**src/rtl/instruction_fetch_unit.sv**
```systemverilog
// instruction_fetch_unit
// Single-outstanding instruction fetch engine. Presents a word-aligned
// address to instruction memory, waits (bounded by MAX_WAIT_CYCLES) for the
// acknowledge, then holds the fetched word for decode until it is accepted.
// Misaligned program counters and memory timeouts park the unit in a sticky
// error state that only flush or reset clears.
//
// Optional feature: define FETCH_COUNTER_EN to add the 32-bit fetchCount
// output, which counts instructions handed to decode.
module instruction_fetch_unit #(
    parameter int unsigned MAX_WAIT_CYCLES = 255  // legal range 1..65535
) (
    input  logic        clock,
    input  logic        reset,
    input  logic [31:0] pcIn,
    input  logic        flush,
    output logic [31:0] memAddress,
    output logic        memRequest,
    input  logic        memAck,
    input  logic [31:0] memData,
    output logic [31:0] instruction,
    output logic [31:0] instructionPC,
    output logic        instructionValid,
    input  logic        instructionReady,
    output logic        fetchMisaligned,
    output logic        fetchTimeout
`ifdef FETCH_COUNTER_EN
    ,
    output logic [31:0] fetchCount
`endif
);

    typedef enum logic [1:0] {
        IDLE    = 2'd0,
        REQUEST = 2'd1,
        VALID   = 2'd2,
        ERROR   = 2'd3
    } state_t;

    // The wait counter only ever reaches MAX_WAIT_CYCLES-1, so 16 bits cover
    // the whole legal range; the incremented value is compared at 17 bits.
    localparam logic [16:0] WAIT_LIMIT = 17'(MAX_WAIT_CYCLES);

    state_t      state_q,       state_d;
    logic [31:0] addr_q,        addr_d;
    logic [31:0] instr_q,       instr_d;
    logic [31:0] instr_pc_q,    instr_pc_d;
    logic        misaligned_q,  misaligned_d;
    logic        timeout_q,     timeout_d;
    logic [15:0] wait_cnt_q,    wait_cnt_d;
    logic [16:0] wait_cnt_inc;
`ifdef FETCH_COUNTER_EN
    logic [31:0] fetch_count_q, fetch_count_d;
`endif

    assign wait_cnt_inc = {1'b0, wait_cnt_q} + 17'd1;

    // Next-state and datapath update; flush dominates every other input.
    always_comb begin
        // NOTE: every variable gets its hold value first so no path through
        // the case statement can leave one unassigned and infer a latch.
        state_d      = state_q;
        addr_d       = addr_q;
        instr_d      = instr_q;
        instr_pc_d   = instr_pc_q;
        misaligned_d = misaligned_q;
        timeout_d    = timeout_q;
        wait_cnt_d   = wait_cnt_q;
`ifdef FETCH_COUNTER_EN
        fetch_count_d = fetch_count_q;
`endif
        if (flush) begin
            state_d      = IDLE;
            misaligned_d = 1'b0;
            timeout_d    = 1'b0;
            wait_cnt_d   = 16'd0;
        end else begin
            case (state_q)
                IDLE: begin
                    if (pcIn[1:0] == 2'b00) begin
                        addr_d     = pcIn;
                        wait_cnt_d = 16'd0;
                        state_d    = REQUEST;
                    end else begin
                        misaligned_d = 1'b1;
                        state_d      = ERROR;
                    end
                end
                REQUEST: begin
                    // An acknowledge in the timeout cycle still completes the fetch.
                    if (memAck) begin
                        instr_d    = memData;
                        instr_pc_d = addr_q;
                        state_d    = VALID;
                    end else if (wait_cnt_inc == WAIT_LIMIT) begin
                        timeout_d = 1'b1;
                        state_d   = ERROR;
                    end else begin
                        wait_cnt_d = wait_cnt_inc[15:0];
                    end
                end
                VALID: begin
                    if (instructionReady) begin
                        state_d = IDLE;
`ifdef FETCH_COUNTER_EN
                        fetch_count_d = fetch_count_q + 32'd1;
`endif
                    end
                end
                ERROR: begin
                    state_d = ERROR;
                end
                default: begin
                    state_d = IDLE;
                end
            endcase
        end
    end

    // State and datapath registers with asynchronous active-high reset.
    always_ff @(posedge clock or posedge reset) begin
        // NOTE: every register here, data included, is reset so the outputs
        // read as zero the moment reset asserts, not one edge later.
        if (reset) begin
            state_q      <= IDLE;
            addr_q       <= 32'd0;
            instr_q      <= 32'd0;
            instr_pc_q   <= 32'd0;
            misaligned_q <= 1'b0;
            timeout_q    <= 1'b0;
            wait_cnt_q   <= 16'd0;
`ifdef FETCH_COUNTER_EN
            fetch_count_q <= 32'd0;
`endif
        end else begin
            // NOTE: non-blocking assignments so every flop samples the
            // pre-edge values regardless of statement order.
            state_q      <= state_d;
            addr_q       <= addr_d;
            instr_q      <= instr_d;
            instr_pc_q   <= instr_pc_d;
            misaligned_q <= misaligned_d;
            timeout_q    <= timeout_d;
            wait_cnt_q   <= wait_cnt_d;
`ifdef FETCH_COUNTER_EN
            fetch_count_q <= fetch_count_d;
`endif
        end
    end

    // Every output is decoded directly from registered state.
    assign memRequest       = (state_q == REQUEST);
    assign instructionValid = (state_q == VALID);
    assign memAddress       = addr_q;
    assign instruction      = instr_q;
    assign instructionPC    = instr_pc_q;
    assign fetchMisaligned  = misaligned_q;
    assign fetchTimeout     = timeout_q;
`ifdef FETCH_COUNTER_EN
    assign fetchCount       = fetch_count_q;
`endif

endmodule

```
**config.mk**
```make
export PLATFORM = asap7
export DESIGN_NAME = instruction_fetch_unit
export DESIGN_NICKNAME = d
export VERILOG_FILES = /design/src/rtl/instruction_fetch_unit.sv
export SDC_FILE = /design/constraint.sdc
export NUM_CORES = 1
export LEC_CHECK = 0
export BUFFER_PORTS_ARGS = -buffer_cell BUFx2_ASAP7_75t_R
export CELL_PAD_IN_SITES_DETAIL_PLACEMENT = 2
export CELL_PAD_IN_SITES_GLOBAL_PLACEMENT = 2
export CORE_MARGIN = 1
export CORE_UTILIZATION = 31
export CORNER = TC
export DETAILED_ROUTE_END_ITERATION = 10
export PLACE_DENSITY_LB_ADDON = 0.1
export SETUP_SLACK_MARGIN = 50.0
export SYNTH_ARGS = -nofsm -noshare
export SYNTH_HDL_FRONTEND = slang
export SYNTH_SLANG_ARGS = --single-unit
```
**constraint.sdc**
```tcl
# times in ps, capacitances in fF
create_clock -name clock -period 405 [get_ports clock]
set_clock_uncertainty 15 [all_clocks]
set_input_delay 81 -clock clock [delete_from_list [all_inputs] [get_ports clock]]
set_output_delay 81 -clock clock [all_outputs]
set_load 5 [all_outputs]
```
; After elaboration in Yosys (flattened, before gate mapping)
; Index checks and enable logic that the tools add are counted.
[totals]
output_inout_bits = 100
register_bits = 116
[op_classes]
reduce_logical = 12
n_addsub = 1
n_eq_ne = 11
n_mux = 18
n_bitwise = 1
[ops]
columns = op, n
row1 = $mux 16, 4
row2 = $pmux 16 s2, 1
row3 = $add 16x1->17 const B, 1
row4 = $eq 17x8->1 const B, 1
row5 = $mux 2, 5
row6 = $ne 3x3->1 const B, 3
row7 = $reduce_and 3->1, 3
row8 = $pmux 2 s4, 1
row9 = $mux 1, 7
row10 = $reduce_bool 2->1, 3
row11 = $eq 2x2->1 const B, 2
row12 = $logic_not 2->1, 2
row13 = $ne 2x2->1 const B, 2
row14 = $ne 4x2->1 const B, 1
row15 = $reduce_and 2->1, 2
row16 = $reduce_and 4->1, 1
row17 = $ne 3x2->1 const B, 1
row18 = $reduce_bool 3->1, 1
row19 = $eq 2x1->1 const B, 1
row20 = $not 1->1, 1

; Depth between registers and ports, before layout
; Gate-level depths: netlist of the first run.
[depth]
depth_word = 6
ltp_mapped = 9
depth_no_buf = 7

; Worst setup path before layout of the first run
; No wires, ideal clock.
[synth_timing]
path_type = register to register
start = reg wait_cnt_q[1]
end = reg wait_cnt_q[11]
arrival_ps = 387.7
period_less_slack_ps = 423.3
required_ps = 369.5
path_stages_with_launch = 10
slack_ps = -18.3
n_path_buf = 2
cell_sequence = DFFASRHQNx1 > OR5x1 > BUFx6f > OR4x2 > OR3x1 > XOR2x2 > OR4x1 > BUFx6f > NAND2x2 > AO221x2
[synth_between]
elab_chain_len = 5
word_cells_on_any_way = 8
[synth_rtl]
columns = element, line
row1 = from (decl), 50  ; logic [15:0] wait_cnt_q, wait_cnt_d;
row2 = from (signal assigned), 144  ; wait_cnt_q <= wait_cnt_d;
row3 = $add 16x1->17 (*), 56  ; assign wait_cnt_inc = {1'b0, wait_cnt_q} + 17'd1;
row4 = "parallel branches: the longest is 4 deep, another holds $eq 17x8->1", n/a
; Mark *: on every way between the ends. The select of a mux whose other input is x is not followed.
; A chain may end at the register's enable or synchronous reset.

; Worst setup path in the final report of the first run
[layout_timing]
start = reg wait_cnt_q[2]
end = reg wait_cnt_q[14]
; Same word-level chain as after synthesis.

==> summary.md, run 1 <==
| Metric | Value |
|---|---|
| Post-DP HPWL | `1580 microns` |
| Register area | `44.0 sq um` |
| TritonCTS Buffers | `17` |
| Slew @ Worst Pin | `177 ps` |
| Number of global-route vias before repair | `6372` |
| Post-route insts no fill | `1031` |
| Critical Path RT | `451 ps` |
| Worst r2r src | `wait_cnt_q[2]` |
| Hold Path Stages | `2` |
| First-pass GRT wire length | `3480 microns` |
| DRC | `0` |
| Reg2reg setup slack | `18 ps` |
| R2R cell count | `8` |
| DRT M2 WL | `891 microns` |
| Hold_ws | `5.65 ps` |
| Max Slew Vio Count | `0` |
| WP data arrival | `434 ps` |
| Area delta synth->final | `34.4%` |
| Fill cell count | `1685` |
| Initial Util | `31.8%` |
| M3 WL | `1090 microns` |
| M4 WL | `168 microns` |
| Hold path startpoint | `memData[18]` |
| Detailed Route WL | `2240 microns` |
| Cell-internal power | `0.977 mW` |
| Post-synthesis cell type count | `34` |
| Delay-heaviest family, CP | `simple AND/OR/NAND/NOR gates` |
| Post-synthesis sequential area ratio | `53.5%` |
| Grt total ovfl | `0` |
| Critical path class | `reg2reg` |
| Status | `finished, final reports clean` |
| Final hold violations | `0` |
| Avg WL per Cell | `2.18 microns` |
| Clock transition at path regs | `16 ps` |
| Vias | `6378` |
| Largest net degree at the start of global routing | `68` |
| Root Driver | `BUFx4` |
| Initial DRC count | `80` |
| Combinational power share | `43.2%` |
| Switching power total | `0.589 mW` |
| Pre-antenna DRT Iters | `3` |
| CP Buf/Inv Count | `1` |
| Fin crit share | `95.6%` |
| Peak supply drop | `4.54 mV` |
| Startpoint Class | `flip-flop` |
| Maximum clock path buffer count | `2` |
| Max Cap Violations | `0` |
| ANT nets after route | `0` |
| Worst Hold Class | `in2reg` |
| YS warnings | `1` |
| Flop pwr share | `32.5%` |
| Critical path fanouts, max | `5` |
| Min cycle time layout | `387 ps` |
| Rel. slew slack | `44.6%` |
| RSZ-0062 raised after global routing | `true` |
| Placed insts | `968` |
| Setup-failing EPs final | `0` |
| Share of layout cells above drive strength 1 | `42.5%` |
| Hold worst-path end | `instruction[18]` |
| Die Ht | `18.3 microns` |
| Buffers on Ports | `168` |
| Die width | `18.3 microns` |
| Mapped Cells | `578` |
| Static leakage | `81.7 nW` |
| Syn_area_per_cell | `0.142 sq um` |
| Final setup TNS | `0 ps` |
| Syn Std Cell Area | `82.1 sq um` |
| CP max stage delay | `60 ps` |
| Multi-input gate area | `30.1 sq um` |
| CTS tree | `built` |
| Pwr per Cell Area | `14200 nW/um^2` |
| #FFs+latches synth | `116` |
| Clock Latency Late Sink | `83 ps` |
| Clock group share of total power | `24.3%` |
| Io pins | `169` |
| Total die area | `334 sq um` |
| CTS H-Tree Depth | `4` |
| Clock sink total | `116` |
| GRT Resource Usage Total | `8.09%` |
| R2R Path End | `wait_cnt_q[14]` |
| Floorplan row count | `59` |
| Via-per-instance ratio | `6.19` |
| Fmax | `2580 MHz` |
| Nets | `969` |
| Cell Chain, Critical Path | `OR5x1 > OR4x2 > OR3x1 > XOR2x2 > OR4x2 > NAND2x2 > BUFx3 > AO21x1` |
| Net Sw Frac | `37.6%` |
| Critical Path Sink Type | `flip-flop` |
| Crit-path slowest cell | `DFFASRHQNx1` |
| Core Region | `258 sq um` |
| Routability cong. | `0.568` |
| Top cell by count, worst path | `OR4x2` |
| Diode count | `0` |
-- power by group through the flow --
stage,registers (mW),logic (mW),clock network [mW]
2_1_floorplan,0.511,0.499,0
3_3_place_gp,0.516,0.667,0
3_5_place_dp,0.518,0.673,0
4_1_cts,0.510,0.678,0.387
5_1_grt,0.514,0.706,0.401
6_report,0.509,0.676,0.381
-- cell families (layout without fill, tap and decap cells) --
group                  count (synthesis)  after routing  share of synthesized area (%)
flip-flops                           116            116                           53.5
buffers and inverters                154            374                           9.73
other                                  1            116                         0.0533
AND/OR/NAND/NOR                      108            108                           12.3
XOR/XNOR                               4              4                          0.781
AO/OA/AOI/OAI                        195            195                           23.6
-- stage by stage --
stage	worst slack, ps	utilization (%)	cell area [sq um]	power [mW]
CTS	16.7	41.9	108	1.58
floorplan	-16.7	-	87.2	1.01
finish	17.9	42.8	110	1.57
global placement	11.9	39.7	103	1.18
detailed placement	8.97	39.7	103	1.19
global route	9.50	42.8	110	1.62
-- cells in the mapped netlist (all sizes together) --
library cell  count  area [sq um]
AO21             74          6.49
AOI22             1         0.146
OA211             5         0.583
AOI211            1         0.175
NOR2             17          1.49
TIEHI             1        0.0437
AO221             1         0.160
OA22              1         0.146
BUF              38          2.92
OAI21             6         0.700
OA21             99          10.1
OR2               5         0.467
XNOR2             1         0.160
AO32              1         0.117
AND2              8         0.700
INV             116          5.07
AND3              8         0.700
DFFASRHQN       116          44.0
AOI21             4         0.467
OR4              12          1.24
NAND3             1         0.160
OR5               5         0.583
OAI22             2         0.292
NAND2            37          3.30
XOR2              3         0.481
OR3               9         0.787
AND4              5         0.525
NOR3              1         0.160
-- sequential cells by signal, indices dropped and copies added, names as in the netlist --
signal and flops:
memAddress 32, wait_cnt_q 16, fetchMisaligned 1, state_q 2
instruction 32, instructionPC 32, fetchTimeout 1
-- cells in the final DEF (no fill, tap or decap), types with 2 or more instances in the layout --
| cell | count |
|---|---|
| AND2x2 | 8 |
| AND3x1 | 8 |
| AND4x1 | 4 |
| AO21x1 | 73 |
| AOI21x1 | 4 |
| BUFx10 | 19 |
| BUFx2 | 189 |
| BUFx3 | 31 |
| BUFx6f | 8 |
| DFFASRHQNx1 | 116 |
| INVx1 | 114 |
| INVx3 | 5 |
| INVx5 | 4 |
| NAND2x1 | 36 |
| NOR2x1 | 17 |
| OA211x2 | 5 |
| OA21x2 | 99 |
| OAI21x1 | 6 |
| OAI22x1 | 2 |
| OR2x2 | 4 |
| OR3x1 | 9 |
| OR4x1 | 10 |
| OR4x2 | 2 |
| OR5x1 | 5 |
| TIEHIx1 | 116 |
| XOR2x2 | 3 |
-- per-layer routing --
layer | GRT usage [%] | part of all wire, %
M7 | 0 | 0
M6 | 0 | 0
M5 | 2.83 | 4.4
M4 | 3.26 | 7.5
M3 | 16.0 | 48
M2 | 17.7 | 40
-- how the worst max path moves through the flow --
| stage | start | end | slack (ps) | cells past startpoint |
|---|---|---|---|---|
| 6_report | wait_cnt_q[2] | wait_cnt_q[14] | 18 | 8 |
| 5_1_grt | wait_cnt_q[2] | wait_cnt_q[14] | 10 | 8 |
| 4_1_cts | wait_cnt_q[4] | wait_cnt_q[12] | 17 | 9 |
| 3_5_place_dp | wait_cnt_q[4] | wait_cnt_q[11] | 9 | 8 |
| 3_3_place_gp | wait_cnt_q[4] | fetchTimeout | 12 | 9 |
| 2_1_floorplan | wait_cnt_q[4] | wait_cnt_q[11] | -17 | 9 |
-- timing repair --
action	4_1_cts	5_1_grt
hold buffers	0	20
endpoints found under the setup margin	14	15
resized for setup	0	6
setup buffers	6	5
pin swaps	12	8
hold endpoints to repair	0	20
-- area by class of cell --
| cell class | instances | share of cell area [%] |
|---|---|---|
| multi-input cells | 307 | 27.3 |
| repair buffers | 226 | 15.9 |
| flip-flops and latches | 116 | 39.8 |
| tie cells | 116 | 4.60 |
| well taps | 118 | 3.12 |
| inverters | 116 | 4.64 |
| clock inverters | 9 | 0.740 |
| clock buffers | 23 | 3.90 |
(Power assumes the default switching activity.)
==> run 2: changes to the inputs <==
==> constraint.sdc (replaced) <==
# times in ps, capacitances in fF
create_clock -name clock -period 405 [get_ports clock]
set_clock_uncertainty 15 [all_clocks]
set_input_delay 20.25 -clock clock [delete_from_list [all_inputs] [get_ports clock]]
set_output_delay 20.25 -clock clock [all_outputs]
set_load 5 [all_outputs]
==> summary.md, run 2 (same netlist as run 1, synthesis figures left out) <==
| Metric | Value |
|---|---|
| Worst r2r src | `wait_cnt_q[4]` |
| R2R cell count | `8 (unchanged)` |
| Critical Path RT | `452 ps (about the same)` |
| Min cycle time layout | `397 ps (+9.50 ps)` |
| Core Region | `258 sq um (unchanged)` |
| Fin area | `128 sq um (+16%)` |
| Largest net degree at the start of global routing | `64 (-5.9%)` |
| Fill cell count | `1870 (+11%)` |
| Maximum clock path buffer count | `2 (unchanged)` |
| Die width | `18.3 microns (unchanged)` |
| Crit-path slowest cell | `DFFASRHQNx1` |
| Nets | `1216 (+25%)` |
| GRT Resource Usage Total | `9.38% (+1.3 points)` |
| Routability cong. | `0.546 (-4.0%)` |
| Vias | `7856 (+23%)` |
| Startpoint Class | `flip-flop` |
| Initial Util | `31.8% (unchanged)` |
| Clock Latency Late Sink | `85 ps (+2 ps)` |
| Most frequent cells in the layout | `BUFx2, DFFASRHQNx1, TIEHIx1` |
| CTS tree | `built` |
| Floorplan row count | `59 (unchanged)` |
| ANT nets after route | `0 (unchanged)` |
| Cell Area, Placed | `103 sq um (+0.31%)` |
| Detailed Route WL | `2950 microns (+31%)` |
| First-pass GRT wire length | `4050 microns (+16%)` |
| Final hold violations | `0 (unchanged)` |
| Setup ws final | `8.37 ps (-9.50 ps)` |
| Rel. slew slack | `36.5% (-8.1 points)` |
| Diode count | `0 (unchanged)` |
| Clock transition at path regs | `15 ps (about the same)` |
| Initial DRC count | `90 (+13%)` |
| Share of layout cells above drive strength 1 | `55.0% (+13 points)` |
| Number of global-route vias before repair | `7548 (+18%)` |
| Critical Path Sink Type | `flip-flop` |
| Via-per-instance ratio | `6.15 (-0.63%)` |
| Grt total ovfl | `0 (unchanged)` |
| Register area | `44.0 sq um (unchanged)` |
| CTS H-Tree Depth | `4 (unchanged)` |
| Fin crit share | `97.9% (+2.3 points)` |
| Peak supply drop | `5.01 mV (+10%)` |
| Reg2reg setup slack | `8 ps (-10 ps)` |
| Fmax | `2520 MHz (-2.4%)` |
| Static leakage | `99.0 nW (+21%)` |
| Max Cap Violations | `0 (unchanged)` |
| Die Ht | `18.3 microns (unchanged)` |
| Worst Hold Class | `in2async` |
| Max Slew Vio Count | `0 (unchanged)` |
| Multi-input gate area | `30.2 sq um (+0.29%)` |
| DRC | `0 (unchanged)` |
| CP max stage delay | `62 ps (+2 ps)` |
| Final setup TNS | `0 ps (unchanged)` |
| R2R Path End | `wait_cnt_q[12]` |
| M3 WL | `1600 microns (+47%)` |
| Pwr per Cell Area | `12900 nW/um^2 (-8.8%)` |
| Setup-failing EPs final | `0 (unchanged)` |
| Buffers on Ports | `168 (unchanged)` |
| Area delta synth->final | `56.2%` |
| DRT M2 WL | `1060 microns (+18%)` |
| Io pins | `169 (unchanged)` |
| Status | `finished, final reports clean` |
| Root Driver | `BUFx4` |
| Pre-antenna DRT Iters | `4 (+1)` |
| Critical path class | `reg2reg` |
| Total die area | `334 sq um (unchanged)` |
| WP data arrival | `444 ps (+10 ps)` |
| Most common cell after layout, fill and taps aside | `BUFx2` |
| Cell Chain, Critical Path | `OR5x1 > OR4x2 > OR3x1 > XOR2x2 > OR4x2 > NAND2x2 > BUFx6f > AO21x1` |
| Pre-CTS setup slack | `2.07 ps (-6.90 ps)` |
| Post-route insts no fill | `1278 (+24%)` |
| Clock sink total | `116 (unchanged)` |
| Avg WL per Cell | `2.31 microns (+6.1%)` |
| Top cell by count, worst path | `OR4x2` |
| Critical path fanouts, max | `6 (+1)` |
| Placed insts | `971 (+0.31%)` |
| RSZ-0062 raised after global routing | `true` |
| M4 WL | `209 microns (+24%)` |
| Post-DP HPWL | `1610 microns (+1.5%)` |
| TritonCTS Buffers | `17 (unchanged)` |
| Slew @ Worst Pin | `203 ps (+25.9 ps)` |
## run 2: changes by cell type in the layout (fill, tap and decap cells not counted), moves of 2 or more
cell,delta
BUFx2,+245
INVx4,+4
BUFx10,-3
INVx6,+3
INVx5,-2
## run 2: power breakdown
part | total, mW | leakage (nW) | internal (mW) | switching, mW
logic | 0.773 | 70.9 | 0.343 | 0.429
registers | 0.515 | 21.0 | 0.465 | 0.0497
clock network | 0.373 | 7.02 | 0.206 | 0.167
## run 2: what timing repair did
item	in CTS	in global routing
endpoints found under the hold margin	136	53
hold buffers	203	63
setup buffers	6	3
endpoints found under the setup margin	13	33
pin swaps	10	5
gates resized for setup	6	3
cloned	0	0
## run 2: cell type report
type                    instances  area share [%]
tie cells                     116            3.96
well taps                     118            2.68
flip-flops and latches        116            34.3
clock buffers                  19            2.90
clock inverters                13           0.966
repair buffers                473            27.7
multi-input cells             307            23.6
inverters                     116            3.99
## run 2: metrics by stage
stage	hold slack, ps	utilization [%]	power (mW)
floorplan	15.9	-	1.01
global placement	24.3	39.9	1.18
detailed placement	25.7	39.9	1.19
CTS	-23.7	47.8	1.63
global route	-1.52	49.7	1.71
finish	1.63	49.7	1.66
## run 2: layer usage
layer  up-vias  share of wire, %  global-route usage, %
M7           -                 0                      0
M6           0                 0                      0
M5           0               2.9                   2.48
M4         102               7.1                   3.01
M3         445                54                   20.7
M2        4420                36                   19.4
M1        2889                 -                      -
## run 2: worst max-delay path by stage
stage                                 to     startpoint  depth (start not counted)  slack (ps)
after floorplan           wait_cnt_q[11]  wait_cnt_q[4]                          9         -17
after global placement      fetchTimeout  wait_cnt_q[4]                          9           9
after detailed placement    fetchTimeout  wait_cnt_q[4]                          9           2
after CTS                 wait_cnt_q[15]  wait_cnt_q[1]                          8          15
after global routing      wait_cnt_q[12]  wait_cnt_q[4]                          8       0.003
final                     wait_cnt_q[12]  wait_cnt_q[4]                          8           8
## run 2: critical path, delay by kind of cell (launching register included)
family                    cells  cell delay (ps)
xor gates and xnor gates      1               32
and+or+nand+nor               5              221
AOI/OAI and AO/OA             1               20
buffers and inverters         1               23
DFF                           1               62
